The PDK used here is ASAP7 with modified .lib files: the timing, capacitance and power values were changed, while the .lef, .gds and wire RC files are unchanged. All results below are for the modified .lib, and differ from what the original PDK gives.

===== config.mk =====
export PLATFORM = asap7
export DESIGN_NAME = uart_rx_pattern_trigger
export DESIGN_NICKNAME = d
export VERILOG_FILES = /design/src/rtl/uart_rx_pattern_trigger.sv
export SDC_FILE = /design/constraint.sdc
export NUM_CORES = 1
export LEC_CHECK = 0
export BC_NLDM_LIB_FILES = /design/modified/asap7sc7p5t_AO_RVT_FF_nldm_211120.lib /design/modified/asap7sc7p5t_INVBUF_RVT_FF_nldm_220122.lib /design/modified/asap7sc7p5t_OA_RVT_FF_nldm_211120.lib /design/modified/asap7sc7p5t_SIMPLE_RVT_FF_nldm_211120.lib /design/modified/asap7sc7p5t_SEQ_RVT_FF_nldm_220123.lib
export BUFFER_PORTS_ARGS = -buffer_cell BUFx2_ASAP7_75t_R
export CAP_MARGIN = 15
export CORE_MARGIN = 1.2
export CORE_UTILIZATION = 40
export CORNER = BC
export CTS_CLUSTER_DIAMETER = 25
export DETAILED_ROUTE_END_ITERATION = 6
export PLACE_DENSITY_LB_ADDON = 0.15
export SYNTH_ARGS = -nofsm -noshare
export SYNTH_HDL_FRONTEND = slang
export SYNTH_SLANG_ARGS = --single-unit

===== constraint.sdc =====
# times in ps, capacitances in fF
create_clock -name clk -period 310 [get_ports clk]
set_clock_uncertainty 20 [all_clocks]
set_input_delay 46.5 -clock clk [delete_from_list [all_inputs] [get_ports clk]]
set_output_delay 46.5 -clock clk [all_outputs]
set_load 10 [all_outputs]

===== src/rtl/uart_rx_pattern_trigger.sv =====
// Byte-stream consumer behind uart_core's receive handshake: keeps a history of
// recent bytes and pulses trigger when a programmable masked pattern matches.
`timescale 1ns/1ps
module uart_rx_pattern_trigger #(
  parameter int pMAX_BYTES = 8,
  parameter int pCOUNT_W   = 16
) (
  input  logic                    clk,
  input  logic                    reset_n,
  input  logic                    clear,
  input  logic                    arm,
  input  logic                    single_shot,
  input  logic [3:0]              pattern_len,
  input  logic [8*pMAX_BYTES-1:0] pattern,
  input  logic [8*pMAX_BYTES-1:0] pattern_mask,
  input  logic                    rxd_syn,
  input  logic [7:0]              rxd_data,
  output logic                    rxd_ack,
  output logic                    trigger,
  output logic [pCOUNT_W-1:0]     match_count,
  output logic                    fired
);

  localparam int CNT_W = $clog2(pMAX_BYTES + 1);

  typedef enum logic [0:0] {
    WAIT_SYN = 1'b0,
    ACK      = 1'b1
  } state_t;

  state_t                  state_r;
  state_t                  next_state_s;
  logic                    cap_s;
  logic                    ack_next_s;
  logic                    cap_r;
  logic                    rxd_ack_r;
  logic [8*pMAX_BYTES-1:0] hist_r;
  logic [8*pMAX_BYTES-1:0] hist_next_s;
  logic [CNT_W-1:0]        valid_cnt_r;
  logic [31:0]             eff_len_s;
  logic                    match_s;
  logic                    issue_s;
  logic                    trigger_r;
  logic                    fired_r;
  logic [pCOUNT_W-1:0]     match_count_r;

  // Byte i of the history matches when every enabled bit equals the pattern bit.
  function automatic logic masked_match(
    input logic [8*pMAX_BYTES-1:0] hist,
    input logic [8*pMAX_BYTES-1:0] pat,
    input logic [8*pMAX_BYTES-1:0] mask,
    input logic [31:0]             len
  );
    logic ok;
    ok = 1'b1;
    for (int i = 0; i < pMAX_BYTES; i++) begin
      if ((32'(i) < len) && (((hist[8*i +: 8] ^ pat[8*i +: 8]) & mask[8*i +: 8]) != 8'h00)) begin
        ok = 1'b0;
      end else begin
        ok = ok;
      end
    end
    return ok;
  endfunction

  // Handshake state register.
  always_ff @(posedge clk or negedge reset_n) begin
    if (!reset_n) begin
      state_r <= WAIT_SYN;
    end else begin
      state_r <= next_state_s;
    end
  end

  // Handshake next-state logic.
  always_comb begin
    next_state_s = WAIT_SYN;
    case (state_r)
      WAIT_SYN: next_state_s = rxd_syn ? ACK : WAIT_SYN;
      ACK:      next_state_s = rxd_syn ? ACK : WAIT_SYN;
      default:  next_state_s = WAIT_SYN;
    endcase
  end

  // Handshake outputs: capture only on the WAIT_SYN edge, ack follows the state.
  always_comb begin
    cap_s      = 1'b0;
    ack_next_s = 1'b0;
    case (state_r)
      WAIT_SYN: begin
        cap_s      = rxd_syn;
        ack_next_s = rxd_syn;
      end
      ACK: begin
        cap_s      = 1'b0;
        ack_next_s = rxd_syn;
      end
      default: begin
        cap_s      = 1'b0;
        ack_next_s = 1'b0;
      end
    endcase
  end

  // Next history: older bytes move up one slot, the new byte lands in slot 0.
  always_comb begin
    hist_next_s        = hist_r;
    hist_next_s[7:0]   = rxd_data;
    for (int i = 1; i < pMAX_BYTES; i++) begin
      hist_next_s[8*i +: 8] = hist_r[8*(i-1) +: 8];
    end
  end

  // Compare on the edge after capture, with config sampled here.
  always_comb begin
    eff_len_s = (32'(pattern_len) > 32'(pMAX_BYTES)) ? 32'(pMAX_BYTES) : 32'(pattern_len);
    match_s   = cap_r && (eff_len_s != 32'd0) && (32'(valid_cnt_r) >= eff_len_s) &&
                masked_match(hist_r, pattern, pattern_mask, eff_len_s);
    issue_s   = match_s && arm && !(single_shot && fired_r);
  end

  // Ack and capture strobe registers; clear drops a byte captured on the same edge.
  always_ff @(posedge clk or negedge reset_n) begin
    if (!reset_n) begin
      rxd_ack_r <= 1'b0;
      cap_r     <= 1'b0;
    end else begin
      rxd_ack_r <= ack_next_s;
      cap_r     <= cap_s && !clear;
    end
  end

  // History and fill level.
  always_ff @(posedge clk or negedge reset_n) begin
    if (!reset_n) begin
      hist_r      <= '0;
      valid_cnt_r <= '0;
    end else if (clear) begin
      hist_r      <= '0;
      valid_cnt_r <= '0;
    end else if (cap_s) begin
      hist_r      <= hist_next_s;
      valid_cnt_r <= (valid_cnt_r != CNT_W'(pMAX_BYTES)) ? valid_cnt_r + CNT_W'(1) : valid_cnt_r;
    end else begin
      hist_r      <= hist_r;
      valid_cnt_r <= valid_cnt_r;
    end
  end

  // Match counter, trigger pulse and single-shot flag.
  always_ff @(posedge clk or negedge reset_n) begin
    if (!reset_n) begin
      match_count_r <= '0;
      trigger_r     <= 1'b0;
      fired_r       <= 1'b0;
    end else if (clear) begin
      match_count_r <= '0;
      trigger_r     <= 1'b0;
      fired_r       <= 1'b0;
    end else begin
      if (match_s && (match_count_r != {pCOUNT_W{1'b1}})) begin
        match_count_r <= match_count_r + pCOUNT_W'(1);
      end else begin
        match_count_r <= match_count_r;
      end
      trigger_r <= issue_s;
      if (!arm) begin
        fired_r <= 1'b0;
      end else if (issue_s && single_shot) begin
        fired_r <= 1'b1;
      end else begin
        fired_r <= fired_r;
      end
    end
  end

  assign rxd_ack     = rxd_ack_r;
  assign trigger     = trigger_r;
  assign match_count = match_count_r;
  assign fired       = fired_r;

endmodule


===== asap7_excerpts/config.mk =====
# Excerpt of asap7/config.mk
# A value set with ?= is a default, which the design's own settings replace.
export DONT_USE_CELLS          = *x1p*_ASAP7* *xp*_ASAP7*
export DONT_USE_CELLS          += SDF* ICG*
export IO_PLACER_H             ?= M4
export IO_PLACER_V             ?= M5
export MIN_ROUTING_LAYER       ?= M2
export MIN_CLK_ROUTING_LAYER   ?= M4
export MAX_ROUTING_LAYER       ?= M7

===== asap7_excerpts/tech.lef =====
# Excerpt of asap7/lef/asap7_tech_1x_201209.lef
LAYER M2
  TYPE ROUTING ;
  DIRECTION HORIZONTAL ;
  WIDTH 0.018 ;
  PITCH 0.045 0.036 ;
END M2
LAYER M3
  TYPE ROUTING ;
  DIRECTION VERTICAL ;
  PITCH 0.036 ;
  WIDTH 0.018 ;
END M3
LAYER M4
  TYPE ROUTING ;
  DIRECTION HORIZONTAL ;
  PITCH 0.048 ;
  WIDTH 0.024 ;
END M4
LAYER M5
  TYPE ROUTING ;
  DIRECTION VERTICAL ;
  PITCH 0.048 ;
  WIDTH 0.024 ;
END M5
LAYER M6
  TYPE ROUTING ;
  DIRECTION HORIZONTAL ;
  PITCH 0.064 ;
  WIDTH 0.032 ;
END M6
LAYER M7
  TYPE ROUTING ;
  DIRECTION VERTICAL ;
  PITCH 0.064 ;
  WIDTH 0.032 ;
  TYPE ROUTING ;
  DIRECTION VERTICAL ;
END M7
# Excerpt of asap7/lef/asap7sc7p5t_28_R_1x_220121a.lef
SITE asap7sc7p5t
  CLASS CORE ;
  SIZE 0.054 BY 0.270 ;
END asap7sc7p5t

===== asap7_excerpts/setRC.tcl =====
# Excerpt of asap7/setRC.tcl
# kohm/um and fF/um, for estimates until the routed wires are extracted.
set_layer_rc -layer M2 -resistance 4.62311E-02 -capacitance 1.84542E-01
set_layer_rc -layer M3 -resistance 3.63251E-02 -capacitance 1.53955E-01
set_layer_rc -layer M4 -resistance 2.03083E-02 -capacitance 1.89434E-01
set_layer_rc -layer M5 -resistance 1.93005E-02 -capacitance 1.71593E-01
set_layer_rc -layer M6 -resistance 1.18619E-02 -capacitance 1.76146E-01
set_layer_rc -layer M7 -resistance 1.25311E-02 -capacitance 1.47030E-01
set_wire_rc -signal -resistance 3.23151E-02 -capacitance 1.73323E-01
set_wire_rc -clock -resistance 5.13971E-02 -capacitance 1.44549E-01

===== asap7_excerpts/modified/cells.lib =====
/* modified .lib: these are not the original PDK's values */
/* An excerpt, not the whole library; the values are the modified ones that the flow read. Cells:
   for some kinds of gate, the type with the most instances after synthesis of run 1. Some cells of
   the worst setup path after layout of run 1 are included. Delay tables are given for some arcs of
   that path, cut to the rows and columns near its slews and loads. Further tables are examples,
   with their first few index points only. Units and nominal conditions, the same in each file, are
   given once. Other cells, attributes and tables are omitted. */
/* /design/modified/asap7sc7p5t_AO_RVT_FF_nldm_211120.lib (modified) */
library (asap7sc7p5t_AO_RVT_FF_nldm_211120) {
  delay_model : table_lookup;
  capacitive_load_unit (1,ff);
  leakage_power_unit : "1pW";
  time_unit : "1ps";
  voltage_unit : "1V";
  input_threshold_pct_fall : 50;
  input_threshold_pct_rise : 50;
  nom_voltage : 0.77;
  output_threshold_pct_fall : 50;
  output_threshold_pct_rise : 50;
  slew_lower_threshold_pct_fall : 10;
  slew_lower_threshold_pct_rise : 10;
  slew_upper_threshold_pct_fall : 90;
  slew_upper_threshold_pct_rise : 90;
  lu_table_template (delay_template_7x7_x1) {
    variable_1 : input_net_transition;
    variable_2 : total_output_net_capacitance;
  }
  cell (AO22x1_ASAP7_75t_R) {
    area : 0.13122;
    leakage_power () {
      value : 40.9702;
    }
    pin (Y) {
      direction : output;
      function : "(A1 * A2) + (B1 * B2)";
      max_capacitance : 46.08;
      timing () {
        related_pin : "A1";
        timing_sense : positive_unate;
        timing_type : combinational;
        cell_rise (delay_template_7x7_x1) {
          index_1 ("5, 10, 20");
          index_2 ("0.72, 1.44, 2.88");
          values ( \
            "12.6308, 14.6506, 18.1358", \
            "13.4134, 15.4306, 18.9157", \
            "14.8922, 16.9188, 20.409" \
          );
        }
      }
    }
    pin (A1) {
      direction : input;
      capacitance : 0.34455;
      rise_capacitance : 0.34455;
      fall_capacitance : 0.344356;
    }
    pin (A2) {
      direction : input;
      capacitance : 0.374407;
      rise_capacitance : 0.369811;
      fall_capacitance : 0.374407;
    }
    pin (B1) {
      direction : input;
      capacitance : 0.364773;
      rise_capacitance : 0.364773;
      fall_capacitance : 0.360464;
    }
    pin (B2) {
      direction : input;
      capacitance : 0.386887;
      rise_capacitance : 0.386887;
      fall_capacitance : 0.386408;
    }
  }
}
/* /design/modified/asap7sc7p5t_INVBUF_RVT_FF_nldm_220122.lib (modified) */
library (asap7sc7p5t_INVBUF_RVT_FF_nldm_211120) {
  lu_table_template (delay_template_7x7_x1) {
    variable_1 : input_net_transition;
    variable_2 : total_output_net_capacitance;
  }
  cell (BUFx2_ASAP7_75t_R) {
    area : 0.0729;
    leakage_power () {
      value : 66.9735;
    }
    pin (Y) {
      direction : output;
      function : "A";
      max_capacitance : 92.16;
    }
    pin (A) {
      direction : input;
      capacitance : 0.536649;
      rise_capacitance : 0.536649;
      fall_capacitance : 0.536337;
    }
  }
  cell (BUFx3_ASAP7_75t_R) {
    area : 0.08748;
    pin (Y) {
      direction : output;
      function : "A";
      max_capacitance : 92.16;
      timing () {
        related_pin : "A";
        timing_sense : positive_unate;
        timing_type : combinational;
        cell_fall (delay_template_7x7_x1) {
          index_1 ("10, 20");
          index_2 ("1.44, 2.88, 5.76");
          values ( \
            "13.2376, 14.7848, 17.386", \
            "16.1986, 17.742, 20.3482" \
          );
        }
      }
    }
    pin (A) {
      direction : input;
      capacitance : 0.644967;
      rise_capacitance : 0.64483;
      fall_capacitance : 0.644967;
    }
  }
  cell (INVx1_ASAP7_75t_R) {
    area : 0.04374;
    leakage_power () {
      value : 31.9639;
    }
    pin (Y) {
      direction : output;
      function : "!A";
      max_capacitance : 46.08;
      timing () {
        related_pin : "A";
        timing_sense : negative_unate;
        timing_type : combinational;
        cell_rise (delay_template_7x7_x1) {
          index_1 ("5, 10, 20");
          index_2 ("0.72, 1.44, 2.88");
          values ( \
            "5.3025, 7.31871, 11.2668", \
            "6.81146, 9.03558, 12.9658", \
            "8.94693, 11.9012, 16.5565" \
          );
        }
      }
    }
    pin (A) {
      direction : input;
      capacitance : 0.560647;
      rise_capacitance : 0.560616;
      fall_capacitance : 0.560647;
    }
  }
}
/* /design/modified/asap7sc7p5t_OA_RVT_FF_nldm_211120.lib (modified) */
library (asap7sc7p5t_OA_RVT_FF_nldm_211120) {
  lu_table_template (delay_template_7x7_x1) {
    variable_1 : input_net_transition;
    variable_2 : total_output_net_capacitance;
  }
  power_lut_template (power_template_7x7_x1) {
    variable_1 : input_transition_time;
    variable_2 : total_output_net_capacitance;
  }
  cell (OA211x2_ASAP7_75t_R) {
    area : 0.11664;
    leakage_power () {
      value : 127.449;
    }
    pin (Y) {
      direction : output;
      function : "(A1 * B * C) + (A2 * B * C)";
      max_capacitance : 92.16;
      timing () {
        related_pin : "A1";
        timing_sense : positive_unate;
        timing_type : combinational;
        cell_rise (delay_template_7x7_x1) {
          index_1 ("5, 10");
          index_2 ("1.44, 2.88, 5.76");
          values ( \
            "24.0052, 27.5819, 33.4894", \
            "25.7656, 29.2237, 35.1596" \
          );
        }
      }
      internal_power () {
        related_pin : "C";
        when : "(!A1 * A2 * B)";
        rise_power (power_template_7x7_x1) {
          index_1 ("5, 10");
          index_2 ("1.44, 2.88");
          values ( \
            "0.193497, 0.198555", \
            "0.191702, 0.19659" \
          );
        }
      }
    }
    pin (A1) {
      direction : input;
      capacitance : 0.384228;
      rise_capacitance : 0.381014;
      fall_capacitance : 0.384228;
    }
    pin (A2) {
      direction : input;
      capacitance : 0.404997;
      rise_capacitance : 0.404748;
      fall_capacitance : 0.404997;
    }
    pin (B) {
      direction : input;
      capacitance : 0.310282;
      rise_capacitance : 0.310282;
      fall_capacitance : 0.305507;
    }
    pin (C) {
      direction : input;
      capacitance : 0.317555;
      rise_capacitance : 0.317555;
      fall_capacitance : 0.311791;
    }
  }
}
/* /design/modified/asap7sc7p5t_SIMPLE_RVT_FF_nldm_211120.lib (modified) */
library (asap7sc7p5t_SIMPLE_RVT_FF_nldm_250407) {
  lu_table_template (delay_template_7x7) {
    variable_1 : input_net_transition;
    variable_2 : total_output_net_capacitance;
  }
  power_lut_template (power_template_7x7) {
    variable_1 : input_transition_time;
    variable_2 : total_output_net_capacitance;
  }
  cell (AND3x1_ASAP7_75t_R) {
    area : 0.08748;
    cell_leakage_power : 44.4928;
    leakage_power () {
      value : 44.4928;
    }
    pin (Y) {
      direction : output;
      function : "(A * B * C)";
      max_capacitance : 46.08;
    }
    pin (A) {
      direction : input;
      capacitance : 0.489991;
      rise_capacitance : 0.489316;
      fall_capacitance : 0.489991;
    }
    pin (B) {
      direction : input;
      capacitance : 0.459335;
      rise_capacitance : 0.459335;
      fall_capacitance : 0.450957;
    }
    pin (C) {
      direction : input;
      capacitance : 0.484063;
      rise_capacitance : 0.484063;
      fall_capacitance : 0.475108;
    }
  }
  cell (AND3x2_ASAP7_75t_R) {
    area : 0.10206;
    pin (Y) {
      direction : output;
      function : "(A * B * C)";
      max_capacitance : 92.16;
      timing () {
        related_pin : "B";
        timing_sense : positive_unate;
        timing_type : combinational;
        cell_rise (delay_template_7x7) {
          index_1 ("5, 10, 20");
          index_2 ("1.44, 2.88");
          values ( \
            "26.0231, 29.7431", \
            "27.2556, 30.9761", \
            "29.797, 33.5167" \
          );
        }
      }
    }
    pin (A) {
      direction : input;
      capacitance : 0.490594;
      rise_capacitance : 0.489949;
      fall_capacitance : 0.490594;
    }
    pin (B) {
      direction : input;
      capacitance : 0.459251;
      rise_capacitance : 0.459251;
      fall_capacitance : 0.451013;
    }
    pin (C) {
      direction : input;
      capacitance : 0.484139;
      rise_capacitance : 0.484139;
      fall_capacitance : 0.475257;
    }
  }
  cell (AND5x1_ASAP7_75t_R) {
    area : 0.11664;
    pin (Y) {
      direction : output;
      function : "(A * B * C * D * E)";
      max_capacitance : 368.64;
      timing () {
        related_pin : "E";
        timing_sense : positive_unate;
        timing_type : combinational;
        cell_fall (delay_template_7x7) {
          index_1 ("5, 10");
          index_2 ("5.76, 11.52, 23.04");
          values ( \
            "36.7977, 53.9206, 87.844", \
            "38.9597, 56.101, 90.0162" \
          );
        }
      }
    }
    pin (A) {
      direction : input;
      capacitance : 0.424336;
      rise_capacitance : 0.422936;
      fall_capacitance : 0.424336;
    }
    pin (B) {
      direction : input;
      capacitance : 0.390779;
      rise_capacitance : 0.390779;
      fall_capacitance : 0.383181;
    }
    pin (C) {
      direction : input;
      capacitance : 0.389719;
      rise_capacitance : 0.389719;
      fall_capacitance : 0.381444;
    }
    pin (D) {
      direction : input;
      capacitance : 0.389478;
      rise_capacitance : 0.389478;
      fall_capacitance : 0.380749;
    }
    pin (E) {
      direction : input;
      capacitance : 0.420304;
      rise_capacitance : 0.420304;
      fall_capacitance : 0.410923;
    }
  }
  cell (NAND2x1_ASAP7_75t_R) {
    area : 0.08748;
    cell_leakage_power : 86.1669;
    leakage_power () {
      value : 86.1669;
    }
    pin (Y) {
      direction : output;
      function : "(!A) + (!B)";
      max_capacitance : 46.08;
      timing () {
        related_pin : "B";
        timing_sense : negative_unate;
        timing_type : combinational;
        cell_rise (delay_template_7x7) {
          index_1 ("5, 10, 20, 40");
          index_2 ("0.72, 1.44");
          values ( \
            "7.28864, 9.72515", \
            "9.13053, 11.6022", \
            "11.7541, 15.0228", \
            "15.5957, 19.8783" \
          );
        }
      }
    }
    pin (A) {
      direction : input;
      capacitance : 0.938713;
      rise_capacitance : 0.938713;
      fall_capacitance : 0.90942;
    }
    pin (B) {
      direction : input;
      capacitance : 0.940078;
      rise_capacitance : 0.938678;
      fall_capacitance : 0.940078;
    }
  }
  cell (NOR2x1_ASAP7_75t_R) {
    area : 0.08748;
    cell_leakage_power : 50.4602;
    leakage_power () {
      value : 50.4602;
    }
    pin (Y) {
      direction : output;
      function : "(!A * !B)";
      max_capacitance : 46.08;
      timing () {
        related_pin : "A";
        timing_sense : negative_unate;
        timing_type : combinational;
        cell_rise (delay_template_7x7) {
          index_1 ("5, 10, 20");
          index_2 ("0.72, 1.44, 2.88");
          values ( \
            "8.64918, 11.0573, 15.7671", \
            "10.2028, 12.6877, 17.4211", \
            "12.2043, 15.167, 20.4266" \
          );
        }
      }
    }
    pin (A) {
      direction : input;
      capacitance : 1.01318;
      rise_capacitance : 0.979058;
      fall_capacitance : 1.01318;
    }
    pin (B) {
      direction : input;
      capacitance : 1.0269;
      rise_capacitance : 1.0269;
      fall_capacitance : 1.02507;
    }
  }
  cell (OR4x1_ASAP7_75t_R) {
    area : 0.10206;
    cell_leakage_power : 68.973;
    leakage_power () {
      value : 68.973;
    }
    pin (Y) {
      direction : output;
      function : "(A) + (B) + (C) + (D)";
      max_capacitance : 46.08;
      timing () {
        related_pin : "C";
        timing_sense : positive_unate;
        timing_type : combinational;
        cell_fall (delay_template_7x7) {
          index_1 ("5, 10, 20");
          index_2 ("0.72, 1.44");
          values ( \
            "34.2651, 38.214", \
            "35.489, 39.4197", \
            "37.9098, 41.8356" \
          );
        }
      }
    }
    pin (A) {
      direction : input;
      capacitance : 0.46642;
      rise_capacitance : 0.46642;
      fall_capacitance : 0.46532;
    }
    pin (B) {
      direction : input;
      capacitance : 0.435688;
      rise_capacitance : 0.427522;
      fall_capacitance : 0.435688;
    }
    pin (C) {
      direction : input;
      capacitance : 0.434757;
      rise_capacitance : 0.425763;
      fall_capacitance : 0.434757;
    }
    pin (D) {
      direction : input;
      capacitance : 0.447615;
      rise_capacitance : 0.437836;
      fall_capacitance : 0.447615;
    }
  }
  cell (OR5x1_ASAP7_75t_R) {
    area : 0.11664;
    pin (Y) {
      direction : output;
      function : "(A) + (B) + (C) + (D) + (E)";
      max_capacitance : 46.08;
      timing () {
        related_pin : "E";
        timing_sense : positive_unate;
        timing_type : combinational;
        cell_fall (delay_template_7x7) {
          index_1 ("5, 10, 20, 40");
          index_2 ("0.72, 1.44");
          values ( \
            "43.1664, 47.5163", \
            "44.3111, 48.6502", \
            "46.3037, 50.6462", \
            "49.5611, 53.9239" \
          );
        }
      }
    }
    pin (A) {
      direction : input;
      capacitance : 0.402811;
      rise_capacitance : 0.402811;
      fall_capacitance : 0.40146;
    }
    pin (B) {
      direction : input;
      capacitance : 0.370959;
      rise_capacitance : 0.36287;
      fall_capacitance : 0.370959;
    }
    pin (C) {
      direction : input;
      capacitance : 0.369537;
      rise_capacitance : 0.361054;
      fall_capacitance : 0.369537;
    }
    pin (D) {
      direction : input;
      capacitance : 0.369825;
      rise_capacitance : 0.360684;
      fall_capacitance : 0.369825;
    }
    pin (E) {
      direction : input;
      capacitance : 0.398771;
      rise_capacitance : 0.389047;
      fall_capacitance : 0.398771;
    }
  }
  cell (TIEHIx1_ASAP7_75t_R) {
    area : 0.04374;
    cell_leakage_power : 0.665931;
    leakage_power () {
      value : 0.665931;
    }
    pin (H) {
      direction : output;
      function : "1";
    }
  }
  cell (XNOR2x2_ASAP7_75t_R) {
    area : 0.16038;
    cell_leakage_power : 87.9881;
    leakage_power () {
      value : 87.9881;
    }
    pin (Y) {
      direction : output;
      function : "(A * B) + (!A * !B)";
      max_capacitance : 92.16;
      timing () {
        related_pin : "A";
        timing_sense : non_unate;
        timing_type : combinational;
        cell_rise (delay_template_7x7) {
          index_1 ("5, 10, 20");
          index_2 ("1.44, 2.88");
          values ( \
            "24.0529, 26.6831", \
            "25.3932, 28.0297", \
            "27.739, 30.372" \
          );
        }
      }
      internal_power () {
        related_pin : "B";
        rise_power (power_template_7x7) {
          index_1 ("5, 10, 20");
          index_2 ("1.44, 2.88, 5.76");
          values ( \
            "1.35814, 1.37957, 1.39776", \
            "1.34516, 1.36531, 1.38461", \
            "1.3373, 1.35785, 1.37733" \
          );
        }
      }
    }
    pin (A) {
      direction : input;
      capacitance : 1.0606;
      rise_capacitance : 1.05431;
      fall_capacitance : 1.0606;
    }
    pin (B) {
      direction : input;
      capacitance : 0.994053;
      rise_capacitance : 0.994053;
      fall_capacitance : 0.899853;
    }
  }
}
/* /design/modified/asap7sc7p5t_SEQ_RVT_FF_nldm_220123.lib (modified) */
library (asap7sc7p5t_SEQ_RVT_FF_nldm_220123) {
  lu_table_template (delay_template_7x7) {
    variable_1 : input_net_transition;
    variable_2 : total_output_net_capacitance;
  }
  power_lut_template (passive_power_template_7x1) {
    variable_1 : input_transition_time;
  }
  cell (DFFASRHQNx1_ASAP7_75t_R) {
    area : 0.37908;
    leakage_power () {
      value : 190.671;
    }
    pin (QN) {
      direction : output;
      function : "IQN";
      max_capacitance : 46.08;
      timing () {
        related_pin : "CLK";
        timing_sense : non_unate;
        timing_type : rising_edge;
        cell_fall (delay_template_7x7) {
          index_1 ("5, 10, 20");
          index_2 ("0.72, 1.44, 2.88");
          values ( \
            "36.5224, 40.4407, 46.7566", \
            "38.0546, 41.9779, 48.2945", \
            "40.8568, 44.7739, 51.0991" \
          );
        }
      }
    }
    pin (CLK) {
      direction : input;
      capacitance : 0.402522;
      rise_capacitance : 0.402522;
      fall_capacitance : 0.402366;
      internal_power () {
        when : "(!D * !RESETN * !SETN * !QN)";
        rise_power (passive_power_template_7x1) {
          index_1 ("5, 10");
          values ( \
            "0.304395, 0.299991" \
          );
        }
      }
    }
    pin (D) {
      direction : input;
      capacitance : 0.498743;
      rise_capacitance : 0.498743;
      fall_capacitance : 0.496409;
    }
    pin (RESETN) {
      direction : input;
      capacitance : 0.642327;
      rise_capacitance : 0.642327;
      fall_capacitance : 0.640242;
    }
    pin (SETN) {
      direction : input;
      capacitance : 0.931568;
      rise_capacitance : 0.929688;
      fall_capacitance : 0.931568;
    }
    ff (IQN,IQNN) {
      clear : "!SETN";
      clocked_on : "CLK";
      next_state : "!D";
      preset : "!RESETN";
    }
  }
}

The following results are with the modified .lib, not the original.
Yosys cells after proc, flatten, opt, wreduce, memory -nomap -nowiden
Index checks and enable logic that the tools add are counted.
- flip-flop bits (word level): 89
- latch bits: 0
- memory bits (writable): 0
- memory bits (read-only): 0
- memories kept: 0
- add/sub/neg operators: 2
- $mul: 0
- divide/modulo/power cells: 0
- order comparisons: 10
- equality and inequality tests: 3
- shifts and indexed selects: 0
- mux-type cells: 22
- bitwise gates (word level): 17
- reduce and logical (&&, ||, !) cells: 32
- operators by type and width (cell ; number):
    $mux 64 ; 2
    $and 8x8->8 ; 8
    $reduce_bool 8->1 ; 8
    $xor 8x8->8 ; 8
    $mux 16 ; 2
    $reduce_bool 32->1 ; 1
    $logic_and 1x1->1 ; 17
    $add 16x1->16 const B ; 1
    $lt 3x4->1 const A ; 4
    $mux 4 ; 4
    $ne 16x16->1 const B ; 1
    $mux 1 ; 13
    $lt 1x4->1 const A ; 2
    $lt 2x4->1 const A ; 2
    $reduce_bool 2->1 ; 3
    $add 4x1->4 const B ; 1
    $ge 4x4->1 ; 1
    $gt 4x4->1 const B ; 1
    $ne 4x4->1 const B ; 1
    $ne 3x2->1 const B ; 1
    $logic_not 1->1 ; 2
    $pmux 1 s2 ; 1
    $reduce_and 2->1 ; 1
    $not 1->1 ; 1

Longest topological paths before layout
Gate-level depths: netlist of run 1.
- depth after elaboration: 19
- depth in mapped cells: 11
- gate-level depth less buffers: 8

Worst setup path before layout of run 1
No wires, ideal clock.
- kind: register -> register
- start: reg match_count_r[0], in the netlist match_count[0]
- end: reg match_count_r[12], in the netlist match_count[12]
- arrival: 305.6 ps
- required time: 275.1 ps
- slack: -30.5 ps
- cell stages (with the launch flop): 9
- path buffers: 1
- clock period less this slack: 340.5 ps
- path through: DFFASRHQNx1 -> OR5x1 -> OR4x1 -> OR4x1 -> OR4x1 -> BUFx3 -> AND5x1 -> NAND2x1 -> AND3x2
- word-level cells in the longest chain between the ends: 3
- ends and longest elaborated chain (item ; RTL line ; text):
    from (decl) ; 45 ; logic [pCOUNT_W-1:0] match_count_r;
    from (signal assigned) ; 162 ; match_count_r <= match_count_r + pCOUNT_W'(1);
    from (signal assigned) ; 164 ; match_count_r <= match_count_r;
    $add 16x1->16 or $ne 16x16->1 (tied branches) ; 162, 161 ;
    $mux 16 or $logic_and 1x1->1 (tied branches) ; 161 ; if (match_s && (match_count_r != {pCOUNT_W{1'b1}})) begin
    $mux 16 or $reduce_bool 2->1 (tied branches) ; -- ;
Parallel ways exist; a longest one is shown, timed or not. The select of a mux whose other input is x is not followed.
A chain may end at the register's enable or synchronous reset.

Final worst setup path of run 1
- start: reg match_count_r[4], in the netlist match_count[4]
- end: reg match_count_r[12], in the netlist match_count[12]
Same word-level chain as after synthesis.

The excerpt's cells in the synthesized netlist of run 1
- instances and area (cell type ; number ; total area (µm²)):
    BUFx2 ; 93 ; 6.780
    DFFASRHQNx1 ; 88 ; 33.359
    INVx1 ; 84 ; 3.674
    NAND2x1 ; 81 ; 7.086
    OA211x2 ; 68 ; 7.932
    XNOR2x2 ; 65 ; 10.425
    AO22x1 ; 23 ; 3.018
    AND3x1 ; 23 ; 2.012
    OR4x1 ; 8 ; 0.816
    AND5x1 ; 5 ; 0.583
    NOR2x1 ; 5 ; 0.437
    BUFx3 ; 2 ; 0.175
    OR5x1 ; 1 ; 0.117
    AND3x2 ; 1 ; 0.102
    TIEHIx1 ; 1 ; 0.044
    types not in the excerpt (13) ; 60 ; 6.357
    total ; 608 ; 82.916

Worst setup path after layout of run 1, arc by arc
With extracted wires. A load is pins plus wire; the timer also models wire resistance, so a delay can differ from the table's value at that load.
- kind: register -> register
- launch clock arrival: 43.9 ps
- arcs (cell type ; pins ; transitions ; wire delay to the input (ps) ; slew at the input (ps) ; fanout ; output load (fF) ; cell delay (ps)):
    DFFASRHQNx1 ; CLK -> QN ; rise -> fall ; 0.0 ; 16.4 ; 2 ; 1.08 ; 41.8
    OR5x1 ; E -> Y ; fall -> fall ; 0.1 ; 16.6 ; 2 ; 1.25 ; 48.8
    OR4x1 ; A -> Y ; fall -> fall ; 0.1 ; 19.4 ; 2 ; 1.51 ; 38.8
    OR4x1 ; C -> Y ; fall -> fall ; 0.2 ; 19.4 ; 2 ; 1.17 ; 40.2
    OR4x1 ; A -> Y ; fall -> fall ; 0.1 ; 17.0 ; 2 ; 1.46 ; 37.8
    BUFx3 ; A -> Y ; fall -> fall ; 0.1 ; 19.4 ; 5 ; 3.07 ; 17.7
    AND5x1 ; E -> Y ; fall -> fall ; 0.2 ; 8.5 ; 2 ; 1.64 ; 26.0
    NAND2x1 ; B -> Y ; fall -> rise ; 0.1 ; 14.4 ; 1 ; 0.53 ; 9.5
    AND3x2 ; B -> Y ; rise -> rise ; 0.0 ; 10.4 ; 1 ; 0.54 ; 25.0
- arrival: 330.4 ps
- required time: 320.5 ps
- slack: -9.9 ps

The following results are with the modified .lib, not the original.
==> impl_metrics.toml, run 1 <==
[outcome]
status = "finished with violations"
violations = "negative hold slack, negative setup slack"

[layout]
n_fill_cell = 1118
final_area_um2 = 101
fin_cells = 931
areaGrowthSynthToFinish_pct = 21.6
drive_gt1_share_pct = 45.2
final_nets = 971
diodes = 0

[global_routing]
grt_max_degree = 132
grt_pass1_wl_um = 2850
grt_pass1_vias = 5885
gr-total-overflow = 0
grt_usage_pct = 7.77

[timing]
fin_ws_ps = -9.88
fmax_ghz = 3.13
rsz0062_at_grt = "yes"
finalCriticalPeriod_ps = 320
finalHoldViolCount = 1
setup_viol = 14
holdWs_ps = -0.309
maxSlewViolCount = 0
min_period_over_period_pct = 103
slew_headroom_pct = 32.4
tightest_slew_ps = 216

[worst_setup_path]
worst-setup-path-type = "flop to flop"
cp_max_fo = 5
worstPathArrival_ps = 330
cp_data_required_time_ps = 321
reg2reg_to = "match_count[12]$_DFFE_PN0P_"
cp-endpoint = "match_count[12]$_DFFE_PN0P_"
start_kind = "flop"
regToRegSetupSlack_ps = -10
end_kind = "flop"
r2r-start = "match_count[4]$_DFFE_PN0P_"
reg2reg_depth = 8
startpoint = "match_count[4]$_DFFE_PN0P_"

[detailed_routing]
wl_per_cell_um = 1.94
num_vias = 5976
drt_iter0_markers = 171
postRouteWirelength_um = 1810
drt_pass1_iterations = 4
route.detailed.drc = 0
vias_per_cell = 6.42
ant_nets = 0

[clock_tree]
clk_pin_slew_ps = 16
cts-root-buf = "BUFx4"
numCtsBuffers = 9
clk_latency_ps = 44
cts_buffer_depth = 2
cts.sink_count = 88
htreeDepth = 3
tritoncts = "done"

[synthesis]
ys_ff_latch = 88
yosysMostFrequentCell = "BUFx2"
syn-mean-instance-area_um2 = 0.136
ys_seq_area_share_pct = 40.2
synth_area_leaders = "DFFASRHQNx1 (40%), XNOR2x2 (13%), OA211x2 (9.6%), NAND2x1 (8.5%), BUFx2 (8.2%)"
synth_top_cell_by_area = "DFFASRHQNx1"
synth_area_um2 = 82.9
synth_top_area_share_pct = 40.2
ys_types = 28
synthFlopType = "DFFASRHQNx1"
syn_inst = 608
netlist_top_cells_count = "BUFx2 (93), DFFASRHQNx1 (88), INVx1 (84)"
async_reset_ff_share_pct = 100
yosysWarnings = 1

[flow_run]
cap_violations = 0

[die]
io_pins = 165
die_y_um = 16.8
dieArea_um2 = 282
die_w_um = 16.8
rows = 52
core_area_um2 = 201
initial_core_util_pct = 41.3

[power]
power.density_nw_per_um2 = 6880
ir_worst_vdd_uv = 2030
leakagePower_nw = 45.3

[hold_path]
hp-class = "input pin to async pin"

[placement]
place.port_buffers = 164
dpl_cell_area_um2 = 98.6
place_inst = 907
place.gp.congestion = 0.538
placement.setup.worst_slack_ps = -16.0
hpwlAfterDp_um = 1370
==> metal layers <==
layer  routed length [um]  track usage, %
M7                      0               0
M5                     91            3.12
M2                    721            18.1
M4                    167            2.56
M3                    824            14.5
M6                      0               0
==> cells in the final DEF, fill, tap and decap left out, types with 3 or more instances in the layout <==
cell type,n
NOR2x1,5
NAND2x1,80
OA211x2,68
OAI21x1,3
BUFx3,37
OR3x1,7
OR4x1,8
BUFx2,171
AND2x2,3
BUFx4,9
AO21x1,18
XNOR2x2,65
AOI21x1,3
AO221x1,8
BUFx6f,6
AND5x1,4
INVx3,4
TIEHIx1,88
OA21x2,4
INVx1,84
AND3x1,23
DFFASRHQNx1,88
AND4x1,7
AO22x1,22
==> kinds of logic after synthesis <==
logic type             count (synthesis)  share of synthesized area (%)
AO/OA/AOI/OAI                        131                           18.6
XOR/XNOR                              65                           12.6
buffers and inverters                179                           12.8
flip-flops                            88                           40.2
other                                  1                         0.0528
AND/OR/NAND/NOR                      144                           15.8
==> worst max-delay path: stages (launching register included) <==
cell and delay, ps:
DFFASRHQNx1 42, OR5x1 49, OR4x1 39, OR4x1 40, OR4x1 38, BUFx3 18
AND5x1 26, NAND2x1 10, AND3x2 25
==> state kept, by name (all words and copies together) (netlist names) <==
name and flops:
cap_r 1, match_count 16, trigger 1, valid_cnt_r 4
hist_r 64, rxd_ack 1, fired 1
==> timing repair <==
item	CTS	global route
hold buffers	6	1
endpoints found under the setup margin	17	17
setup buffers	4	0
resized for setup	0	2
pin swaps	5	4
endpoints found under the hold margin	6	1
==> stage by stage <==
step / TNS [ps] / total power, W / utilization [%]
2_1_floorplan: -196 / 0.000452 / -
3_3_place_gp: -142 / 0.000506 / 49.1
3_5_place_dp: -182 / 0.000508 / 49.1
4_1_cts: -65.8 / 0.000698 / 50.1
5_1_grt: -216 / 0.000726 / 50.2
6_report: -75.8 / 0.000694 / 50.2
==> layout make-up <==
| class | count | area, um2 | share of cell area [%] |
|---|---|---|---|
| Clock buffer | 9 | 0.919 | 0.911 |
| Clock inverter | 4 | 0.292 | 0.289 |
| Inverter | 84 | 3.67 | 3.64 |
| Multi-Input combinational cell | 340 | 39.1 | 38.8 |
| Sequential cell | 88 | 33.4 | 33.1 |
| Tap cell | 104 | 3.03 | 3.01 |
| Tie cell | 88 | 3.85 | 3.82 |
| Timing Repair Buffer | 214 | 16.6 | 16.4 |
==> power breakdown <==
part           switching, W  internal, W  total [W]  leakage (nW)
sequential        0.0000205     0.000266   0.000286          9.19
combinational     0.0000820     0.000138   0.000220          35.4
clock              0.000122    0.0000659   0.000188         0.719
==> worst min path at each step <==
stage                       start                     end  slack [ps]  cells past startpoint
final                     reset_n  hist_r[49]$_DFFE_PN0P_        -0.3                      3
after global routing        clear         cap_r$_DFF_PN0_         0.3                      3
after CTS                   clear         cap_r$_DFF_PN0_           1                      3
after detailed placement  rxd_syn       rxd_ack$_DFF_PN0_          31                      1
after global placement    rxd_syn       rxd_ack$_DFF_PN0_          31                      1
after floorplan           reset_n         cap_r$_DFF_PN0_          10                      0
(Power assumes the default switching activity.)
==> run 2: changes to the inputs <==
Settings changed: CORE_UTILIZATION 40 to 45.
The following results are with the modified .lib, not the original.
==> impl_metrics.toml, run 2 (synthesis results as in run 1) <==
[clock_tree]
cts-root-buf = "BUFx4"
cts_buffer_depth = 2
htreeDepth = 3
clk_pin_slew_ps = 16
tritoncts = "done"
cts.sink_count = 88
numCtsBuffers = 9
clk_latency_ps = 45

[layout]
diodes = 0
areaGrowthSynthToFinish_pct = 22.4
largest_reg_flops = 64
regMostFlops = "hist_r"
drive_gt1_share_pct = 45.6
mostFrequentLayoutCells = "BUFx2 (171), DFFASRHQNx1 (88), TIEHIx1 (88)"
final_nets = 977
fin_util_pct = 56.8
final_common_cell = "BUFx2"

[global_routing]
gr-total-overflow = 0
grt_pass1_wl_um = 2880
grt_usage_pct = 8.48
grt_max_degree = 132
grt_pass1_vias = 5784

[timing]
setup_viol = 13
slew_headroom_pct = 13.5
tightest_slew_ps = 277
finalHoldViolCount = 0
fmax_ghz = 3.10
fin_tns_setup_ps = -73.4
min_period_over_period_pct = 104
holdWs_ps = 2.47
maxSlewViolCount = 0
rsz0062_at_grt = "yes"
finalCriticalPeriod_ps = 322
fin_ws_ps = -12.1

[worst_setup_path]
r2r-start = "match_count[4]$_DFFE_PN0P_"
cp.depth = 8
cp_max_fo = 5
critPathBufInv = 1
end_kind = "flop"
cp_cell_sequence = "OR5x1, OR4x1, OR4x1, OR4x1, BUFx3, AND5x1, NAND2x1, AND3x2"
slowest_delay_ps = 48
critPathTopFamily = "simple AND/OR/NAND/NOR gates"
reg2reg_depth = 8
reg2reg_to = "match_count[12]$_DFFE_PN0P_"
start_kind = "flop"
startpoint = "match_count[4]$_DFFE_PN0P_"
crit_top_cell = "OR4x1"
cp_data_required_time_ps = 321
regToRegSetupSlack_ps = -12
cp_slowest_cell = "OR5x1"
worst-setup-path-type = "flop to flop"
worstPathArrival_ps = 333

[detailed_routing]
route.detailed.drc = 0
num_vias = 6071
drt_iter0_markers = 234
route.m4.wl_um = 150
ant_nets = 0
wl_m2_um = 724
postRouteWirelength_um = 1800
wl_per_cell_um = 1.93
drt_pass1_iterations = 4
dr_wl_m3_um = 839
vias_per_cell = 6.51

[die]
initial_core_util_pct = 46.4
io_pins = 165
die_y_um = 16.0
dieArea_um2 = 255
core_area_um2 = 179
rows = 49
die_w_um = 16.0

[outcome]
violations = "negative setup slack"
status = "finished with violations"

[power]
leakagePower_nw = 46.0
ir_worst_vdd_uv = 2460
power.density_nw_per_um2 = 7140

[flow_run]
cap_violations = 0

[placement]
hpwlAfterDp_um = 1370
place.gp.congestion = 0.570
place.port_buffers = 164

[hold_path]
hp-class = "input pin to async pin"
[run 2: cell types whose count changed in the layout (fill, tap and decap cells not counted), sizes merged]
cell and delta:
BUF +9, INV -2
[run 2: layout make-up]
class | instances | area (um2)
Tap cell | 98 | 2.86
Fill cell | 980 | 77.1
Clock inverter | 2 | 0.146
Tie cell | 88 | 3.85
Sequential cell | 88 | 33.4
Multi-Input combinational cell | 340 | 39.1
Inverter | 84 | 3.67
Timing Repair Buffer | 220 | 17.2
Clock buffer | 12 | 1.39
[run 2: metal layers]
| metal | GRT usage [%] | vias to the layer above | part of all wire [%] |
|---|---|---|---|
| M2 | 19.7 | 3283 | 40 |
| M3 | 16.0 | 372 | 47 |
| M1 | - | 2329 | - |
| M4 | 2.68 | 87 | 8.3 |
| M7 | 0 | - | 0 |
| M5 | 3.26 | 0 | 4.9 |
| M6 | 0 | 0 | 0 |
[run 2: worst max path at each step]
stage / to / slack (ps)
global route: match_count[12]$_DFFE_PN0P_ / -19
CTS: match_count[12]$_DFFE_PN0P_ / -13
detailed placement: match_count[11]$_DFFE_PN0P_ / -12
global placement: match_count[11]$_DFFE_PN0P_ / -9
finish: match_count[12]$_DFFE_PN0P_ / -12
floorplan: match_count[12]$_DFFE_PN0P_ / -27
[run 2: repair_timing]
action	4_1_cts	5_1_grt
hold buffers	6	0
resized for setup	1	2
endpoints found under the setup margin	16	17
pin swaps	13	21
endpoints found under the hold margin	32	0
setup buffers	5	6
cloned	1	1
[run 2: where the power goes]
part / internal [W] / switching, W / total (W)
sequential: 0.000266 / 0.0000210 / 0.000287
clock: 0.0000936 / 0.000121 / 0.000215
combinational: 0.000141 / 0.0000823 / 0.000223
total: 0.000500 / 0.000224 / 0.000725
[run 2: stage by stage]
stage | area (um2) | cells | setup WS (ps) | total power, W
after floorplan | 86.7 | 695 | -26.8 | 0.000452
after global placement | 98.4 | 900 | -8.51 | 0.000504
after detailed placement | 98.4 | 900 | -11.9 | 0.000506
after CTS | 101 | 926 | -13.0 | 0.000721
after global routing | 101 | 932 | -18.7 | 0.000749
final | 101 | 932 | -12.1 | 0.000725
==> run 3: changes to the inputs <==
Settings changed: ABC_AREA set to 1, SLEW_MARGIN set to 20.
The following results are with the modified .lib, not the original.
==> impl_metrics.toml, run 3 <==
[power]
leakagePower_nw = 38.5
ir_worst_vdd_uv = 2710
fin_total_pwr_w = 0.000656
power.density_nw_per_um2 = 6320

[detailed_routing]
ant_nets = 0
drt_iter0_markers = 167
route.detailed.drc = 0
vias_per_cell = 6.28
postRouteWirelength_um = 1760
num_vias = 5830
wl_per_cell_um = 1.89
drt_pass1_iterations = 4

[clock_tree]
cts_buffer_depth = 2
clk_latency_ps = 46
cts.sink_count = 88
tritoncts = "done"
cts_resized = 0
clk_pin_slew_ps = 18
htreeDepth = 3
numCtsBuffers = 9
cts-root-buf = "BUFx4"

[global_routing]
grt_use_m3_pct = 16.5
grt_use_m4_pct = 3.35
grt_busiest_layer = "M2"
grt_use_m2_pct = 19.2
grt_usage_pct = 8.67
grt_pass1_vias = 5932
grt_max_degree = 89
grt_pass1_wl_um = 2790
gr-total-overflow = 0

[synthesis]
yosysWarnings = 1
synth_area_leaders = "DFFASRHQNx1 (40%), XNOR2x2 (11%), AO22x1 (10%), INVx1 (6.4%), AOI21x1 (5.8%)"
netlist_top_cells_count = "INVx1 (121), DFFASRHQNx1 (88), AO22x1 (64)"
syn_inst = 557
synth_top_area_share_pct = 40.3
yosysMostFrequentCell = "INVx1"
ys_seq_area_share_pct = 40.3
async_reset_ff_share_pct = 100
syn-mean-instance-area_um2 = 0.149
synth_top_cell_by_area = "DFFASRHQNx1"
synth_area_um2 = 82.7
ys_types = 30
synthFlopType = "DFFASRHQNx1"
ys_ff_latch = 88

[layout]
fin_cells = 929
fin_util_pct = 58.1
regMostFlops = "hist_r"
n_fill_cell = 952
regArea_um2 = 33.4
largest_reg_flops = 64
multi_input_area_um2 = 42.0
final_nets = 972
final_common_cell = "BUFx2"
mostFrequentLayoutCells = "BUFx2 (186), INVx1 (121), DFFASRHQNx1 (88), TIEHIx1 (88), AO22x1 (64)"
areaGrowthSynthToFinish_pct = 25.5
diodes = 0
drive_gt1_share_pct = 36.6

[timing]
rsz0062_at_grt = "no"
tightest_slew_ps = 155
fin_tns_setup_ps = 0
finalCriticalPeriod_ps = 287
fmax_ghz = 3.49
finalHoldViolCount = 0
min_period_over_period_pct = 92.6
setup_viol = 0
maxSlewViolCount = 0
slew_headroom_pct = 51.5

[placement]
place.gp.congestion = 0.545
place_inst = 888
hpwlAfterDp_um = 1410
place.port_buffers = 164

[die]
rows = 49
die_w_um = 16.0
core_area_um2 = 179
dieArea_um2 = 255
io_pins = 165
initial_core_util_pct = 46.3
die_y_um = 16.0

[worst_setup_path]
regToRegSetupSlack_ps = 23
worstPathArrival_ps = 307
r2r-start = "match_count[3]$_DFFE_PN0P_"
startpoint = "match_count[3]$_DFFE_PN0P_"
start_kind = "flop"
cp_data_required_time_ps = 330
cp_max_fo = 6
worst-setup-path-type = "flop to flop"
end_kind = "flop"
reg2reg_depth = 11
reg2reg_to = "match_count[14]$_DFFE_PN0P_"

[outcome]
status = "complete, no violations"

[hold_path]
whs_endpoint = "match_count[6]$_DFFE_PN0P_"
hold_start = "clear"
hp-class = "input pin to flop"
whs_path_depth = 2

[flow_run]
cap_violations = 0
-- run 3: power breakdown --
| group | switching [W] | internal, W | total (W) |
|---|---|---|---|
| clock network | 0.000134 | 0.000114 | 0.000247 |
| logic | 0.0000883 | 0.0000819 | 0.000170 |
| registers | 0.00000984 | 0.000229 | 0.000239 |
| total | 0.000232 | 0.000425 | 0.000656 |
-- run 3: timing repair --
action / CTS / global route
setup buffers: 0 / 3
hold buffers: 21 / 1
endpoints found under the hold margin: 24 / 2
endpoints found under the setup margin: 0 / 2
-- run 3: cells by family (layout without fill, tap and decap cells) --
kind of cell           Yosys count  count (layout)  synth area share (%)
AO/OA/AOI/OAI                  165             165                  26.0
XOR/XNOR                        62              62                  12.0
buffers and inverters          148             335                  8.81
flip-flops                      88              88                  40.3
other                            1              88                0.0529
AND/OR/NAND/NOR                 93              93                  12.8
-- run 3: worst max path at each step --
stage | depth (start not counted) | end
after floorplan | 11 | match_count[4]$_DFFE_PN0P_
after global placement | 10 | match_count[4]$_DFFE_PN0P_
after CTS | 10 | match_count[7]$_DFFE_PN0P_
after global routing | 11 | match_count[14]$_DFFE_PN0P_
final | 11 | match_count[14]$_DFFE_PN0P_
after detailed placement | 10 | match_count[7]$_DFFE_PN0P_
-- run 3: final cells by class --
cell class,count,area share [%]
multi-input combinational,320,40.5
sequential,88,32.1
timing repair buffer,192,13.6
inverter,127,5.48
tie,88,3.71
tap,98,2.75
clock buffer,12,1.50
clock inverter,4,0.337
-- run 3: per-stage QoR --
stage | instance area, um2 | hold slack [ps] | setup WS (ps)
after floorplan | 86.5 | 9.60 | 38.4
after detailed placement | 100 | 15.7 | 14.0
after CTS | 104 | 0.818 | 11.3
after global routing | 104 | 1.15 | 9.68
final | 104 | 3.39 | 23.1
after global placement | 100 | 15.3 | 20.7
-- run 3: critical path, cell delays in order (launching register included) --
cell and delay (ps):
DFFASRHQNx1 57, NOR2x2 23, NAND2x2 20, NOR3x2 19, NAND3x2 20, NOR2x2 19
NAND3x2 19, NOR2x2 17, NAND3x2 24, AOI21x1 18, INVx1 11, OAI21x1 9
-- run 3: metal layers --
metal	routed length, um	share of wire [%]	up-vias
M4	181	10	95
M5	110	6.3	0
M6	0	0	0
M3	804	46	339
M2	658	37	3131
M7	0	0	-
M1	-	-	2265
